This design was run with a modified .lib file in place of the original IHP SG13G2 PDK's. Gate delays, capacitances and power were changed (see the excerpt below), so these are not the results of the original IHP SG13G2. The PDK's .lef, .gds and wire RC files are unchanged.

File: src/rtl/div_arbiter_pkg.sv
`default_nettype none
// ============================================================================
// Module   : div_arbiter_pkg
// Brief    : Shared types and constants for the two-requester divider front end.
// Revision : 1.0
// ============================================================================
package div_arbiter_pkg;

  localparam int C_DEFAULT_W = 37;

  typedef enum logic [1:0] {
    ST_IDLE    = 2'd0,
    ST_LAUNCH  = 2'd1,
    ST_WAIT    = 2'd2,
    ST_RESPOND = 2'd3
  } state_t;

  // A zero divisor yields a quotient with every bit set and a raised error flag.
  localparam logic C_ZDIV_Q_BIT = 1'b1;
  localparam logic C_ERR_NONE   = 1'b0;
  localparam logic C_ERR_ZDIV   = 1'b1;

endpackage
`default_nettype wire

File: src/rtl/div_arbiter_if.sv
`default_nettype none
// ============================================================================
// Module   : div_arbiter_if
// Brief    : Requester, response and shared-divider signals of div_arbiter.
// Revision : 1.0
// ============================================================================
interface div_arbiter_if #(
  parameter int W = div_arbiter_pkg::C_DEFAULT_W
);
  logic         req0_valid;
  logic         req1_valid;
  logic [W-1:0] req0_dividend;
  logic [W-1:0] req0_divisor;
  logic [W-1:0] req1_dividend;
  logic [W-1:0] req1_divisor;
  logic         req0_ready;
  logic         req1_ready;
  logic         resp0_done_tick;
  logic         resp1_done_tick;
  logic [W-1:0] resp_quotient;
  logic [W-1:0] resp_remainder;
  logic         resp_err;
  logic         div_start;
  logic [W-1:0] div_dividend;
  logic [W-1:0] div_divisor;
  logic         div_done_tick;
  logic [W-1:0] div_quotient;
  logic [W-1:0] div_remainder;
  logic         busy;

  modport slave (
    input  req0_valid, req1_valid, req0_dividend, req0_divisor,
           req1_dividend, req1_divisor, div_done_tick, div_quotient, div_remainder,
    output req0_ready, req1_ready, resp0_done_tick, resp1_done_tick,
           resp_quotient, resp_remainder, resp_err,
           div_start, div_dividend, div_divisor, busy
  );

  modport master (
    output req0_valid, req1_valid, req0_dividend, req0_divisor,
           req1_dividend, req1_divisor, div_done_tick, div_quotient, div_remainder,
    input  req0_ready, req1_ready, resp0_done_tick, resp1_done_tick,
           resp_quotient, resp_remainder, resp_err,
           div_start, div_dividend, div_divisor, busy
  );

endinterface
`default_nettype wire

File: src/rtl/div_arbiter_rr_arb2.sv
`default_nettype none
// ============================================================================
// Module   : rr_arb2
// Brief    : Combinational two-way round-robin grant on a one-bit history.
// Revision : 1.0
// ============================================================================
module rr_arb2 (
  input  logic [1:0] valid,
  input  logic       last_grant,
  output logic       grant_id,
  output logic       grant_valid
);

  always_comb begin
    grant_valid = |valid;
    grant_id    = 1'b0;
    case (valid)
      2'b01:   grant_id = 1'b0;
      2'b10:   grant_id = 1'b1;
      2'b11:   grant_id = ~last_grant;
      default: grant_id = 1'b0;
    endcase
  end

endmodule
`default_nettype wire

File: src/rtl/div_arbiter.sv
`default_nettype none
// ============================================================================
// Module   : div_arbiter
// Brief    : Shares one external divider between two requesters, round-robin.
// Revision : 1.0
// ============================================================================
module div_arbiter
  import div_arbiter_pkg::*;
#(
  parameter int W = C_DEFAULT_W
) (
  input logic          clk,
  input logic          rst_n,
  div_arbiter_if.slave bus
);

  state_t       r_state;
  state_t       w_state_next;
  logic         r_last_grant;
  logic         r_id;
  logic [W-1:0] r_dividend;
  logic [W-1:0] r_divisor;
  logic [W-1:0] r_quotient;
  logic [W-1:0] r_remainder;
  logic         r_err;

  logic         w_grant_id;
  logic         w_grant_valid;
  logic         w_accept;
  logic         w_div_start;
  logic         w_capture_div;
  logic         w_capture_zdiv;
  logic         w_respond;
  logic         w_div_active;

  rr_arb2 u_rr_arb2 (
    .valid       ({bus.req1_valid, bus.req0_valid}),
    .last_grant  (r_last_grant),
    .grant_id    (w_grant_id),
    .grant_valid (w_grant_valid)
  );

  always_ff @(posedge clk or negedge rst_n) begin
    if (!rst_n) begin
      r_state <= ST_IDLE;
    end else begin
      r_state <= w_state_next;
    end
  end

  always_comb begin
    w_state_next   = r_state;
    w_accept       = 1'b0;
    w_div_start    = 1'b0;
    w_capture_div  = 1'b0;
    w_capture_zdiv = 1'b0;
    w_respond      = 1'b0;
    case (r_state)
      ST_IDLE: begin
        if (w_grant_valid) begin
          w_accept     = 1'b1;
          w_state_next = ST_LAUNCH;
        end
      end
      ST_LAUNCH: begin
        // A zero divisor never reaches the divider; the result is synthesized here.
        if (r_divisor == '0) begin
          w_capture_zdiv = 1'b1;
          w_state_next   = ST_RESPOND;
        end else begin
          w_div_start  = 1'b1;
          w_state_next = ST_WAIT;
        end
      end
      ST_WAIT: begin
        if (bus.div_done_tick) begin
          w_capture_div = 1'b1;
          w_state_next  = ST_RESPOND;
        end
      end
      ST_RESPOND: begin
        w_respond    = 1'b1;
        w_state_next = ST_IDLE;
      end
      default: w_state_next = ST_IDLE;
    endcase
  end

  always_ff @(posedge clk or negedge rst_n) begin
    if (!rst_n) begin
      r_last_grant <= 1'b1;
      r_id         <= 1'b0;
      r_dividend   <= '0;
      r_divisor    <= '0;
      r_quotient   <= '0;
      r_remainder  <= '0;
      r_err        <= 1'b0;
    end else begin
      if (w_accept) begin
        r_id         <= w_grant_id;
        r_last_grant <= w_grant_id;
        r_dividend   <= w_grant_id ? bus.req1_dividend : bus.req0_dividend;
        r_divisor    <= w_grant_id ? bus.req1_divisor  : bus.req0_divisor;
      end
      if (w_capture_zdiv) begin
        r_quotient  <= {W{C_ZDIV_Q_BIT}};
        r_remainder <= r_dividend;
        r_err       <= C_ERR_ZDIV;
      end else if (w_capture_div) begin
        r_quotient  <= bus.div_quotient;
        r_remainder <= bus.div_remainder;
        r_err       <= C_ERR_NONE;
      end
    end
  end

  assign w_div_active = (r_state == ST_LAUNCH) || (r_state == ST_WAIT);

  assign bus.req0_ready      = w_accept & ~w_grant_id;
  assign bus.req1_ready      = w_accept &  w_grant_id;
  assign bus.resp0_done_tick = w_respond & ~r_id;
  assign bus.resp1_done_tick = w_respond &  r_id;
  assign bus.resp_quotient   = r_quotient;
  assign bus.resp_remainder  = r_remainder;
  assign bus.resp_err        = r_err;
  assign bus.div_start       = w_div_start;
  assign bus.div_dividend    = w_div_active ? r_dividend : '0;
  assign bus.div_divisor     = w_div_active ? r_divisor  : '0;
  assign bus.busy            = (r_state != ST_IDLE);

endmodule
`default_nettype wire

File: src/flat_wrapper.sv
// flat-port wrapper written by rule: the top's interface ports become plain ports
module div_arbiter_flat import div_arbiter_pkg::*;
#(
  parameter int W = C_DEFAULT_W
)
  (clk, rst_n, bus_req0_valid, bus_req1_valid, bus_req0_dividend, bus_req0_divisor, bus_req1_dividend, bus_req1_divisor, bus_div_done_tick, bus_div_quotient, bus_div_remainder, bus_req0_ready, bus_req1_ready, bus_resp0_done_tick, bus_resp1_done_tick, bus_resp_quotient, bus_resp_remainder, bus_resp_err, bus_div_start, bus_div_dividend, bus_div_divisor, bus_busy);
  div_arbiter_if #(.W(W)) bus_i ();
  input logic clk;
  input logic rst_n;
  input wire logic [$bits(bus_i.req0_valid)-1:0] bus_req0_valid;
  input wire logic [$bits(bus_i.req1_valid)-1:0] bus_req1_valid;
  input wire logic [$bits(bus_i.req0_dividend)-1:0] bus_req0_dividend;
  input wire logic [$bits(bus_i.req0_divisor)-1:0] bus_req0_divisor;
  input wire logic [$bits(bus_i.req1_dividend)-1:0] bus_req1_dividend;
  input wire logic [$bits(bus_i.req1_divisor)-1:0] bus_req1_divisor;
  input wire logic [$bits(bus_i.div_done_tick)-1:0] bus_div_done_tick;
  input wire logic [$bits(bus_i.div_quotient)-1:0] bus_div_quotient;
  input wire logic [$bits(bus_i.div_remainder)-1:0] bus_div_remainder;
  output wire logic [$bits(bus_i.req0_ready)-1:0] bus_req0_ready;
  output wire logic [$bits(bus_i.req1_ready)-1:0] bus_req1_ready;
  output wire logic [$bits(bus_i.resp0_done_tick)-1:0] bus_resp0_done_tick;
  output wire logic [$bits(bus_i.resp1_done_tick)-1:0] bus_resp1_done_tick;
  output wire logic [$bits(bus_i.resp_quotient)-1:0] bus_resp_quotient;
  output wire logic [$bits(bus_i.resp_remainder)-1:0] bus_resp_remainder;
  output wire logic [$bits(bus_i.resp_err)-1:0] bus_resp_err;
  output wire logic [$bits(bus_i.div_start)-1:0] bus_div_start;
  output wire logic [$bits(bus_i.div_dividend)-1:0] bus_div_dividend;
  output wire logic [$bits(bus_i.div_divisor)-1:0] bus_div_divisor;
  output wire logic [$bits(bus_i.busy)-1:0] bus_busy;
  assign bus_i.req0_valid = bus_req0_valid;
  assign bus_i.req1_valid = bus_req1_valid;
  assign bus_i.req0_dividend = bus_req0_dividend;
  assign bus_i.req0_divisor = bus_req0_divisor;
  assign bus_i.req1_dividend = bus_req1_dividend;
  assign bus_i.req1_divisor = bus_req1_divisor;
  assign bus_i.div_done_tick = bus_div_done_tick;
  assign bus_i.div_quotient = bus_div_quotient;
  assign bus_i.div_remainder = bus_div_remainder;
  assign bus_req0_ready = bus_i.req0_ready;
  assign bus_req1_ready = bus_i.req1_ready;
  assign bus_resp0_done_tick = bus_i.resp0_done_tick;
  assign bus_resp1_done_tick = bus_i.resp1_done_tick;
  assign bus_resp_quotient = bus_i.resp_quotient;
  assign bus_resp_remainder = bus_i.resp_remainder;
  assign bus_resp_err = bus_i.resp_err;
  assign bus_div_start = bus_i.div_start;
  assign bus_div_dividend = bus_i.div_dividend;
  assign bus_div_divisor = bus_i.div_divisor;
  assign bus_busy = bus_i.busy;
  div_arbiter #(.W(W)) u_core (.clk(clk), .rst_n(rst_n), .bus(bus_i));
endmodule
File: config.mk
export PLATFORM = ihp-sg13g2
export DESIGN_NAME = div_arbiter_flat
export DESIGN_NICKNAME = d
export VERILOG_FILES = /design/src/rtl/div_arbiter_pkg.sv /design/src/rtl/div_arbiter_if.sv /design/src/rtl/div_arbiter_rr_arb2.sv /design/src/rtl/div_arbiter.sv /design/src/flat_wrapper.sv
export SDC_FILE = /design/constraint.sdc
export NUM_CORES = 1
export LEC_CHECK = 0
export ABC_CLOCK_PERIOD_IN_PS = 3450
export BUFFER_PORTS_ARGS = -buffer_cell sg13g2_buf_2
export CORE_MARGIN = 20
export CORE_UTILIZATION = 26
export CTS_CLUSTER_SIZE = 8
export DETAILED_ROUTE_END_ITERATION = 8
export LIB_FILES = /design/modified/sg13g2_stdcell_typ_1p20V_25C.lib
export REMOVE_ABC_BUFFERS = 1
export SKIP_CTS_REPAIR_TIMING = 1
export SKIP_LAST_GASP = 1
export SYNTH_ARGS = -nofsm -noshare
export SYNTH_HDL_FRONTEND = slang
export SYNTH_SLANG_ARGS = --single-unit
File: constraint.sdc
create_clock -name clk -period 3.45 [get_ports clk]
set_clock_uncertainty 0.1 [all_clocks]
set_input_delay 0.1725 -clock clk [delete_from_list [all_inputs] [get_ports clk]]
set_output_delay 0.1725 -clock clk [all_outputs]
set_load 0.01 [all_outputs]
File: ihp-sg13g2_excerpts/config.mk
# Excerpt of ihp-sg13g2/config.mk
# A value set with ?= is a default, which the design's own settings replace.
export DONT_USE_CELLS += \
sg13g2_lgcp_1 \
sg13g2_sighold \
sg13g2_slgcp_1 \
sg13g2_dfrbp_2
export CORE_MARGIN ?= 17.5
export PLACE_DENSITY ?= 0.65
export MIN_ROUTING_LAYER    ?= Metal2
export MAX_ROUTING_LAYER    ?= Metal5
File: ihp-sg13g2_excerpts/tech.lef
# Excerpt of ihp-sg13g2/lef/sg13g2_tech.lef
LAYER Metal1
  TYPE ROUTING ;
  DIRECTION HORIZONTAL ;
  PITCH 0.42 ;
  WIDTH 0.16 ;
END Metal1
LAYER Metal2
  TYPE ROUTING ;
  DIRECTION VERTICAL ;
  PITCH 0.48 ;
  WIDTH 0.20 ;
END Metal2
LAYER Metal3
  TYPE ROUTING ;
  DIRECTION HORIZONTAL ;
  PITCH 0.42 ;
  WIDTH 0.20 ;
END Metal3
LAYER Metal4
  TYPE ROUTING ;
  DIRECTION VERTICAL ;
  PITCH 0.48 ;
  WIDTH 0.20 ;
END Metal4
LAYER Metal5
  TYPE ROUTING ;
  DIRECTION HORIZONTAL ;
  PITCH 0.42 ;
  WIDTH 0.20 ;
END Metal5
# Excerpt of ihp-sg13g2/lef/sg13g2_stdcell.lef
SITE CoreSite
  CLASS CORE ;
  SIZE 0.48 BY 3.78 ;
END CoreSite
File: ihp-sg13g2_excerpts/setRC.tcl
# Excerpt of ihp-sg13g2/setRC.tcl
# kohm/um and pF/um, for estimates until the routed wires are extracted.
set_layer_rc -layer Metal2 -resistance 2.53519E-03 -capacitance 1.69121E-04
set_layer_rc -layer Metal3 -resistance 1.54329E-03 -capacitance 1.82832E-04
set_layer_rc -layer Metal4 -resistance 6.31424E-04 -capacitance 1.66454E-04
set_layer_rc -layer Metal5 -resistance 6.84051E-04 -capacitance 8.57431E-05
set_wire_rc -signal -resistance 2.07259E-03 -capacitance 1.73072E-04
set_wire_rc -clock -resistance 2.48603E-03 -capacitance 1.44812E-04
File: ihp-sg13g2_excerpts/modified/cells.lib
/* modified .lib (not the original values) */
/* An excerpt, not the whole library; the values are the modified ones that the flow read. Cells:
   for some kinds of gate, the type with the most total area after synthesis. It also covers part of
   the worst setup path after synthesis. Delay tables are given for some arcs of that path, cut to
   the rows and columns near its slews and loads. Of an arc's conditions, only those that set its
   delay on the path are kept. Further tables are examples, with their first few index points only.
   Everything else is left out. */
/* /design/modified/sg13g2_stdcell_typ_1p20V_25C.lib (modified) */
library (sg13g2_stdcell_typ_1p20V_25C) {
  delay_model : table_lookup;
  capacitive_load_unit (1,pf);
  leakage_power_unit : "1pW";
  time_unit : "1ns";
  voltage_unit : "1V";
  nom_voltage : 1.2;
  power_lut_template (POWER_7x7ds1) {
    variable_1 : input_transition_time;
    variable_2 : total_output_net_capacitance;
  }
  lu_table_template (TIMING_DELAY_7x7ds1) {
    variable_1 : input_net_transition;
    variable_2 : total_output_net_capacitance;
  }
  power_lut_template (passive_POWER_7x1ds1) {
    variable_1 : input_transition_time;
  }
  cell (sg13g2_a22oi_1) {
    area : 10.8486;
    cell_leakage_power : 198.577;
    pin (Y) {
      direction : "output";
      function : "!((A1*A2)+(B1*B2))";
      timing () {
        related_pin : "A1";
        timing_sense : negative_unate;
        timing_type : combinational;
        cell_rise (TIMING_DELAY_7x7ds1) {
          index_1 ("0.0186, 0.0966");
          index_2 ("0.001, 0.0234, 0.039");
          values ( \
            "0.05029, 0.172562, 0.256439", \
            "0.076286, 0.203536, 0.287761" \
          );
        }
      }
    }
    pin (A1) {
      direction : "input";
      capacitance : 0.00294843;
    }
    pin (A2) {
      direction : "input";
      capacitance : 0.00294091;
    }
    pin (B1) {
      direction : "input";
      capacitance : 0.00288598;
    }
    pin (B2) {
      direction : "input";
      capacitance : 0.00286462;
    }
  }
  cell (sg13g2_and2_1) {
    area : 9.072;
    cell_leakage_power : 221.552;
    pin (X) {
      direction : "output";
      function : "(A*B)";
      internal_power () {
        related_pin : "B";
        rise_power (POWER_7x7ds1) {
          index_1 ("0.0186, 0.0966, 0.174");
          index_2 ("0.001, 0.0234");
          values ( \
            "0.00635702, 0.00668444", \
            "0.00615646, 0.00644956", \
            "0.00611993, 0.00636425" \
          );
        }
      }
    }
    pin (A) {
      direction : "input";
      capacitance : 0.00353416;
    }
    pin (B) {
      direction : "input";
      capacitance : 0.00352521;
    }
  }
  cell (sg13g2_and4_1) {
    area : 14.5152;
    pin (X) {
      direction : "output";
      function : "(A*B*C*D)";
      timing () {
        related_pin : "D";
        timing_sense : positive_unate;
        timing_type : combinational;
        cell_rise (TIMING_DELAY_7x7ds1) {
          index_1 ("0.0966, 0.174, 0.3294");
          index_2 ("0.001, 0.0234");
          values ( \
            "0.179352, 0.268407", \
            "0.201317, 0.291492", \
            "0.235086, 0.328162" \
          );
        }
      }
    }
    pin (A) {
      direction : "input";
      capacitance : 0.00329398;
    }
    pin (B) {
      direction : "input";
      capacitance : 0.00346915;
    }
    pin (C) {
      direction : "input";
      capacitance : 0.00346275;
    }
    pin (D) {
      direction : "input";
      capacitance : 0.00347382;
    }
  }
  cell (sg13g2_buf_1) {
    area : 7.2576;
    cell_leakage_power : 206.293;
    pin (X) {
      direction : "output";
      function : "A";
      timing () {
        related_pin : "A";
        timing_sense : positive_unate;
        timing_type : combinational;
        cell_fall (TIMING_DELAY_7x7ds1) {
          index_1 ("0.0186, 0.0966, 0.174");
          index_2 ("0.001, 0.0234");
          values ( \
            "0.0458475, 0.0938652", \
            "0.0743687, 0.123658", \
            "0.0917163, 0.142214" \
          );
        }
      }
    }
    pin (A) {
      direction : "input";
      capacitance : 0.00314611;
    }
  }
  cell (sg13g2_dfrbpq_1) {
    area : 48.9888;
    cell_leakage_power : 1097.61;
    pin (Q) {
      direction : "output";
      function : "IQ";
      timing () {
        related_pin : "CLK";
        timing_sense : non_unate;
        timing_type : rising_edge;
        cell_fall (TIMING_DELAY_7x7ds1) {
          index_1 ("0.0186, 0.0966");
          index_2 ("0.001, 0.0234");
          values ( \
            "0.149656, 0.202844", \
            "0.186137, 0.239447" \
          );
        }
      }
    }
    pin (CLK) {
      direction : "input";
      capacitance : 0.00376676;
      internal_power () {
        rise_power (passive_POWER_7x1ds1) {
          index_1 ("0.0186, 0.0966, 0.174");
          values ( \
            "0.0124829, 0.0120464, 0.0120762" \
          );
        }
      }
    }
    pin (D) {
      direction : "input";
      capacitance : 0.00193068;
    }
    pin (RESET_B) {
      direction : "input";
      capacitance : 0.00691786;
    }
    ff (IQ,IQN) {
      clear : "RESET_B'";
      clocked_on : "CLK";
      next_state : "D";
    }
  }
  cell (sg13g2_inv_1) {
    area : 5.4432;
    cell_leakage_power : 125.376;
    pin (Y) {
      direction : "output";
      function : "!(A)";
      timing () {
        related_pin : "A";
        timing_sense : negative_unate;
        timing_type : combinational;
        cell_rise (TIMING_DELAY_7x7ds1) {
          index_1 ("0.0186, 0.0966, 0.174");
          index_2 ("0.001, 0.0234, 0.039");
          values ( \
            "0.0263228, 0.108668, 0.164015", \
            "0.0509868, 0.163045, 0.220598", \
            "0.0633079, 0.206118, 0.270383" \
          );
        }
      }
    }
    pin (A) {
      direction : "input";
      capacitance : 0.00326889;
    }
  }
  cell (sg13g2_mux2_1) {
    area : 18.144;
    cell_leakage_power : 561.653;
    pin (X) {
      direction : "output";
      function : "(!S*A0)+(S*A1)";
      timing () {
        related_pin : "S";
        timing_sense : negative_unate;
        timing_type : combinational;
        when : "(A0 * !A1)";
        cell_rise (TIMING_DELAY_7x7ds1) {
          index_1 ("0.0186, 0.0966");
          index_2 ("0.001, 0.0234, 0.039");
          values ( \
            "0.119029, 0.190348, 0.235342", \
            "0.153329, 0.224755, 0.269763" \
          );
        }
      }
      internal_power () {
        related_pin : "S";
        rise_power (POWER_7x7ds1) {
          index_1 ("0.0186, 0.0966, 0.174");
          index_2 ("0.001, 0.0234");
          values ( \
            "0.011346, 0.0118217", \
            "0.0112318, 0.0116834", \
            "0.0111928, 0.0115559" \
          );
        }
      }
    }
    pin (A0) {
      direction : "input";
      capacitance : 0.00272494;
    }
    pin (A1) {
      direction : "input";
      capacitance : 0.00282692;
    }
    pin (S) {
      direction : "input";
      capacitance : 0.0049493;
    }
  }
  cell (sg13g2_nand2_1) {
    area : 7.2576;
    cell_leakage_power : 128.368;
    pin (Y) {
      direction : "output";
      function : "!(A*B)";
    }
    pin (A) {
      direction : "input";
      capacitance : 0.00314566;
    }
    pin (B) {
      direction : "input";
      capacitance : 0.00324615;
    }
  }
  cell (sg13g2_nand4_1) {
    area : 10.8864;
    pin (Y) {
      direction : "output";
      function : "!(A*B*C*D)";
      timing () {
        related_pin : "D";
        timing_sense : negative_unate;
        timing_type : combinational;
        cell_fall (TIMING_DELAY_7x7ds1) {
          index_1 ("0.0186, 0.0966");
          index_2 ("0.001, 0.0234");
          values ( \
            "0.0763198, 0.240019", \
            "0.10009, 0.266786" \
          );
        }
      }
    }
    pin (A) {
      direction : "input";
      capacitance : 0.00312942;
    }
    pin (B) {
      direction : "input";
      capacitance : 0.00328127;
    }
    pin (C) {
      direction : "input";
      capacitance : 0.00330169;
    }
    pin (D) {
      direction : "input";
      capacitance : 0.00326928;
    }
  }
  cell (sg13g2_nor4_1) {
    area : 10.8864;
    cell_leakage_power : 145.652;
    pin (Y) {
      direction : "output";
      function : "!(A+B+C+D)";
      timing () {
        related_pin : "A";
        timing_sense : negative_unate;
        timing_type : combinational;
        cell_rise (TIMING_DELAY_7x7ds1) {
          index_1 ("0.0186, 0.0966");
          index_2 ("0.001, 0.0234");
          values ( \
            "0.176122, 0.581555", \
            "0.214565, 0.621183" \
          );
        }
      }
    }
    pin (A) {
      direction : "input";
      capacitance : 0.00346463;
    }
    pin (B) {
      direction : "input";
      capacitance : 0.00348348;
    }
    pin (C) {
      direction : "input";
      capacitance : 0.0034479;
    }
    pin (D) {
      direction : "input";
      capacitance : 0.0032858;
    }
  }
  cell (sg13g2_o21ai_1) {
    area : 9.072;
    cell_leakage_power : 214.022;
    pin (Y) {
      direction : "output";
      function : "!((A1+A2)*B1)";
      timing () {
        related_pin : "A1";
        timing_sense : negative_unate;
        timing_type : combinational;
        cell_rise (TIMING_DELAY_7x7ds1) {
          index_1 ("0.0186, 0.0966");
          index_2 ("0.001, 0.0234, 0.039");
          values ( \
            "0.106278, 0.355567, 0.526265", \
            "0.151604, 0.407091, 0.578238" \
          );
        }
      }
    }
    pin (A1) {
      direction : "input";
      capacitance : 0.00492246;
    }
    pin (A2) {
      direction : "input";
      capacitance : 0.00487728;
    }
    pin (B1) {
      direction : "input";
      capacitance : 0.00468606;
    }
  }
  cell (sg13g2_or4_1) {
    area : 14.5152;
    cell_leakage_power : 242.013;
    pin (X) {
      direction : "output";
      function : "(A+B+C+D)";
      timing () {
        related_pin : "A";
        timing_sense : positive_unate;
        timing_type : combinational;
        cell_rise (TIMING_DELAY_7x7ds1) {
          index_1 ("0.0186, 0.0966");
          index_2 ("0.001, 0.0234");
          values ( \
            "0.058093, 0.117984", \
            "0.0951418, 0.154901" \
          );
        }
      }
    }
    pin (A) {
      direction : "input";
      capacitance : 0.00282076;
    }
    pin (B) {
      direction : "input";
      capacitance : 0.00272189;
    }
    pin (C) {
      direction : "input";
      capacitance : 0.00268619;
    }
    pin (D) {
      direction : "input";
      capacitance : 0.0025967;
    }
  }
  cell (sg13g2_xor2_1) {
    area : 14.5152;
    cell_leakage_power : 473.132;
    pin (X) {
      direction : "output";
      function : "(A^B)";
      timing () {
        related_pin : "A";
        timing_sense : non_unate;
        timing_type : combinational;
        cell_rise (TIMING_DELAY_7x7ds1) {
          index_1 ("0.0186, 0.0966, 0.174");
          index_2 ("0.001, 0.0234, 0.039");
          values ( \
            "0.0522663, 0.169694, 0.250119", \
            "0.0777322, 0.199153, 0.27984", \
            "0.0933165, 0.223951, 0.305314" \
          );
        }
      }
    }
    pin (A) {
      direction : "input";
      capacitance : 0.00580272;
    }
    pin (B) {
      direction : "input";
      capacitance : 0.00518697;
    }
  }
}
The following results are with the modified .lib, not the original.
# --- Yosys cells after proc, flatten, opt, wreduce, memory -nomap -nowiden ---
# Index checks and enable logic that the tools add are counted.
totals:
  register_bits: 153
  latchBits: 0
  ram_bits: 0
  mem_bits_ro: 0
  inputBits: 227
  mem_count: 0
op_classes:
  addsub: 0
  mul: 0
  div_mod_pow: 0
  order_cmp: 0
  eq_ne: 7
  shifts: 0
  mux: 24
  bitwise_logic: 7
  reduce_logical: 7
op_table:
  columns: ["cell", "n"]
  rows:
  - ["$mux W37", 8]
  - ["$logic_not A37 Y1", 1]
  - ["$mux W1", 12]
  - ["$eq A2 B2 Y1 const B", 4]
  - ["$pmux W2 S4", 1]
  - ["$and A1 B1 Y1", 4]
  - ["$mux W2", 2]
  - ["$ne A2 B2 Y1 const B", 2]
  - ["$reduce_bool A2 Y1", 2]
  - ["$not A1 Y1", 3]
  - ["$eq A2 B1 Y1 const B", 1]
  - ["$logic_not A2 Y1", 1]
  - ["$pmux W1 S2", 1]
  - ["$reduce_and A2 Y1", 1]
  - ["$reduce_or A2 Y1", 1]
  - ["$logic_or A1 B1 Y1", 1]

# --- Depth between registers and ports, before layout ---
logic_depth:
  word_depth: 4
  ltp_mapped: 9

# --- Hierarchy ---
# From an unflattened synthesis, not the netlist that was laid out.
hier_totals:
  cells_unflattened: 812
  hier_area_um2: 13949.1
by_module_without_submodules:
  columns: ["mod", "n_inst", "cells_per_inst", "area_each_um2", "seq_area_each_um2"]
  rows:
  - ["div_arbiter", 1, 809, 13918.2, 7495.3]
  - ["rr_arb2", 1, 3, 30.8, 0.0]

# --- Worst setup path before layout ---
# Ideal clock, no wire load.
synth_path:
  kind: "reg2reg"
  startpoint: "reg u_core.r_divisor[34]"
  endpoint: "reg u_core.r_remainder[35] (netlist: u_core.bus.resp_remainder[35])"
  arrival_ns: 1.139
  setup_slack_ns: 2.096
  path_stages_with_launch: 8
  n_path_buf: 3
  path_cell_list: "dfrbpq_1 -> nor4_1 -> and4_1 -> nand4_1 -> buf_1 -> buf_4 -> buf_4 -> mux2_1"
synth_between:
  elab_chain_len: 4
synth_lines:
  columns: ["element", "line_no", "text"]
  rows:
  - ["from (decl)", "div_arbiter.sv:22", "logic [W-1:0] r_divisor;"]
  - ["from (signal assigned)", "div_arbiter.sv:103", "r_divisor <= w_grant_id ? bus.req1_divisor : bus.req0_divisor;"]
  - ["$logic_not A37 Y1 (*)", "div_arbiter.sv:67", "if (r_divisor == '0) begin"]
  - ["$mux W1 (*)", "div_arbiter.sv:67", null]
  - ["$mux W1 (*)", "div_arbiter.sv:58", "case (r_state)"]
  - ["$mux W37 / $reduce_bool A2 Y1 (equally long branches)", null, null]
  - ["to (signal assigned)", "div_arbiter.sv:107", "r_remainder <= r_dividend;"]
  - ["to (signal assigned)", "div_arbiter.sv:111", "r_remainder <= bus.div_remainder;"]
  - ["to (decl)", "div_arbiter.sv:24", "logic [W-1:0] r_remainder;"]
# Mark *: on every way between the ends. The rest lies on a longest branch, timed or not.
# A chain may end at the register's enable or synchronous reset.

# --- Worst setup path after layout ---
layout_path:
  startpoint: "reg u_core.r_divisor[17]"
  endpoint: "reg u_core.r_quotient[19] (netlist: u_core.bus.resp_quotient[19])"
layout_between:
  elab_chain_len: 4
layout_lines:
  columns: ["element", "line_no", "text"]
  rows:
  - ["$logic_not A37 Y1 (*)", "div_arbiter.sv:67", null]
  - ["$mux W1 (*)", "div_arbiter.sv:67", null]
  - ["$mux W1 (*)", "div_arbiter.sv:58", null]
  - ["$mux W37 / $reduce_bool A2 Y1 (equally long branches)", null, null]
  - ["to (signal assigned)", "div_arbiter.sv:106", "r_quotient <= {W{C_ZDIV_Q_BIT}};"]
  - ["to (signal assigned)", "div_arbiter.sv:110", "r_quotient <= bus.div_quotient;"]
  - ["to (decl)", "div_arbiter.sv:23", "logic [W-1:0] r_quotient;"]
# Marks and branches as above.

# --- Cells and area after synthesis, for the excerpt's cell types ---
synth_cells_by_type:
  columns: ["cell_type", "n", "area_um2"]
  rows:
  - ["dfrbpq_1", 153, 7495.3]
  - ["mux2_1", 104, 1887.0]
  - ["and2_1", 75, 680.4]
  - ["a22oi_1", 59, 640.1]
  - ["nand2_1", 78, 566.1]
  - ["o21ai_1", 61, 553.4]
  - ["inv_1", 61, 332.0]
  - ["buf_1", 41, 297.6]
  - ["nor4_1", 7, 76.2]
  - ["and4_1", 2, 29.0]
  - ["or4_1", 1, 14.5]
  - ["xor2_1", 1, 14.5]
  - ["nand4_1", 1, 10.9]
  - ["other types (14)", 72, 776.6]
  - ["total", 716, 13373.5]

# --- Cell delays on the worst setup path before layout ---
# Ideal clock, no wire load.
synth_path_start:
  kind: "reg2reg"
  launch_clock_arrival_ns: 0.0000
synth_arcs:
  columns: ["cell_type", "arc", "edges", "input_transition_ns", "load_cap_pF", "arc_delay_ns", "out_arrival_ns"]
  rows:
  - ["dfrbpq_1", "CLK -> Q", "rise -> fall", 0.0000, 0.0100, 0.1623, 0.1623]
  - ["nor4_1", "A -> Y", "fall -> rise", 0.0391, 0.0036, 0.2324, 0.3947]
  - ["and4_1", "D -> X", "rise -> rise", 0.1877, 0.0070, 0.2285, 0.6232]
  - ["nand4_1", "D -> Y", "rise -> fall", 0.0611, 0.0031, 0.1048, 0.7280]
  - ["buf_1", "A -> X", "fall -> fall", 0.0860, 0.0157, 0.1027, 0.8307]
  - ["buf_4", "A -> X", "fall -> fall", 0.0508, 0.0437, 0.0936, 0.9243]
  - ["buf_4", "A -> X", "fall -> fall", 0.0419, 0.0357, 0.0851, 1.0094]
  - ["mux2_1", "S -> X", "fall -> rise", 0.0367, 0.0019, 0.1299, 1.1394]
synth_path_end:
  arrival_ns: 1.1394
  t_required_ns: 3.2349
  setup_slack_ns: 2.0955

The following results are with the modified .lib, not the original.
==> results.toml <==
[run_status]
status = "finished, violations left"
violations = "fanout limit"

[drt]
viasPerCell = 5.71
metal3_length_mm = 21.9
drc = 0
drt-total-wl_mm = 47.5
metal2Wirelength_mm = 24.3
first_pass_iters = 4
via_count = 8054
ant_nets = 0
metal4WireLength_mm = 1.28
drtIter0Drc = 437
wl_per_cell_um = 33.7

[hold_path]
worst_hold_path_type = "in -> reg"
worstHoldEndpoint = "u_core.r_dividend[36]$_DFFE_PN0P_"
holdCritStartpoint = "bus_req0_dividend[36]"
min_path_cells = 3

[floorplan]
tapCellCount = 0
die_area_um2 = 71200
core-area_um2 = 50500
die_w_um = 267
initial_utilization_pct = 26.5
pin_count = 382
num_rows = 59
die_h_um = 267

[synth]
syn_area_um2 = 13400
ys_top_cells_by_count = "dfrbpq_1 (153), mux2_1 (104), nand2_1 (78)"
synth-seq-area-share_pct = 56.0
synth-warning-count = 1
synth_top_cell_by_area = "dfrbpq_1"
synth_top_area_share_pct = 56.0
synth.distinct_cells = 27
synth_ff_type = "dfrbpq_1"
synth_cells = 716
ys_ff_latch = 153
yosys-top-cells-area = "dfrbpq_1 (56%), mux2_1 (14%), and2_1 (5.1%)"
yosysMostFrequentCell = "dfrbpq_1"
synth.avg_cell_area_um2 = 18.7

[setup_path]
cp-end-kind = "flip-flop"
worstPathRequired_ns = 3.59
ff2ff_path_depth = 9
critical_path_class = "reg -> reg"
rrSetupSlack_ns = 1.20
startpoint_type = "flip-flop"
r2r_end = "u_core.bus.resp_quotient[19]$_DFFE_PN0P_"
crit_arrival_ns = 2.39
r2r-start = "u_core.r_divisor[17]$_DFFE_PN0P_"
crit_fanout = 8

[placement]
place_area_um2 = 17000
port_buffers = 381
gp_congestion = 0.639
hpwlAfterDp_mm = 34.2

[cts]
cts_sinks = 153
path_clk_slew_ns = 0.02
cts_buffers = 49
htreeDepth = 5
ctsLongestPathBuffers = 3
cts_tree = "done"
worstSkewPairLatency_ns = 0.36
clockRootBuffer = "buf_8"

[power_and_ir_drop]
powerDensity_nw_per_um2 = 438
leakage_nw = 4770
ir_worst_vdd_mv = 6.99

[grt]
grt_pass1_wl_mm = 59.1
grt_pass1_vias = 7423
gr-usage-all-layers_pct = 7.39
antenna_found_initial = 0
grt_max_degree = 17
overflow = 0

[timing]
post-route-period-util_pct = 65.3
drv_fanout = 1
slew_headroom_pct = 77.2
setup-violations-final = 0
fin_setup_tns_ns = 0
finalCriticalPeriod_ns = 2.25
worst_pin_slew_ns = 0.571
hold_viol = 0
fmax_mhz = 444
slew_viol_final = 0
rsz0062_at_grt = "no"

[finish]
stdcell_area_um2 = 22100
antennaDiodeCount = 0
drive_gt1_share_pct = 31.3
fin_nets = 1632
area_growth_pct = 65.1

[flow_run]
cap_viol_max_count = 0
[critical path, stage by stage, from the launching register on]
cell and delay (ns):
dfrbpq_1 0.18, nor4_1 0.52, and4_1 0.29, nand4_1 0.16
buf_1 0.20, buf_1 0.17, buf_1 0.16, buf_1 0.16
buf_1 0.15, nand3_1 0.06
[area by class of cell]
class	count	area, µm²
clock buffers	56	1570
fillers	2899	28400
inverters	62	339
multi-input cells	445	4990
flip-flops and latches	153	7500
repair buffers	694	7690
[state kept, by name, indices dropped and copies added (netlist names)]
name and flops:
u_core.bus.resp_err 1, u_core.bus.resp_quotient 37, u_core.bus.resp_remainder 37, u_core.r_dividend 37
u_core.r_divisor 37, u_core.r_id 1, u_core.r_last_grant 1, u_core.r_state 2
[per-stage QoR]
step           util [%]  cells  power (mW)  setup WS [ns]  hold slack (ns)
2_1_floorplan         -    660        6.09         -0.140            0.167
3_3_place_gp       33.6   1138        7.37           1.24            0.187
3_5_place_dp       33.6   1138        7.39           1.19            0.189
4_1_cts            36.7   1194        9.17           1.18           -0.136
5_1_grt            43.7   1410        10.1           1.03          0.00174
6_report           43.7   1410        9.67           1.20           0.0101
[power by group]
| group | internal (mW) | switching, mW | total (mW) |
|---|---|---|---|
| sequential | 4.09 | 0.421 | 4.51 |
| combinational | 1.64 | 1.76 | 3.40 |
| clock | 0.965 | 0.794 | 1.76 |
[layer usage]
metal	part of all wire, %	vias up	global-route usage, %
Metal1	-	3946	-
Metal2	51	3867	16.1
Metal3	46	237	13.6
Metal4	2.7	4	0
Metal5	0.044	-	0
[worst max-delay path by stage]
stage / end / from
final: u_core.bus.resp_quotient[19]$_DFFE_PN0P_ / u_core.r_divisor[17]$_DFFE_PN0P_
after detailed placement: u_core.bus.resp_quotient[19]$_DFFE_PN0P_ / u_core.r_divisor[17]$_DFFE_PN0P_
after global routing: u_core.bus.resp_quotient[19]$_DFFE_PN0P_ / u_core.r_divisor[17]$_DFFE_PN0P_
after CTS: u_core.bus.resp_quotient[2]$_DFFE_PN0P_ / u_core.r_divisor[17]$_DFFE_PN0P_
after global placement: u_core.bus.resp_quotient[17]$_DFFE_PN0P_ / u_core.r_divisor[17]$_DFFE_PN0P_
after floorplan: u_core.bus.resp_err$_DFFE_PN0P_ / u_core.r_divisor[34]$_DFFE_PN0P_
[placed cells by master, fill, tap and decap left out]
cell / n
a21o_1: 2
a21oi_1: 2
a22oi_1: 59
and2_1: 75
and3_1: 2
and4_1: 2
buf_1: 95
buf_16: 16
buf_2: 390
buf_8: 33
dfrbpq_1: 153
dlygate4sd3_1: 216
inv_1: 61
inv_2: 1
mux2_1: 104
nand2_1: 78
nand2b_1: 3
nand3_1: 37
nand4_1: 1
nor2_1: 4
nor2_2: 2
nor2b_1: 1
nor3_1: 2
nor4_1: 7
o21ai_1: 61
or2_1: 1
or4_1: 1
xor2_1: 1
[kinds of logic after synthesis]
logic type	Yosys count	share of synthesized area (%)
buffers and inverters	118	6.63
muxes	104	14.1
DFF	153	56.0
AOI/OAI and AO/OA	124	9.25
and+or+nand+nor	216	13.9
xor gates and xnor gates	1	0.109
Power figures use the tool's default switching activity.
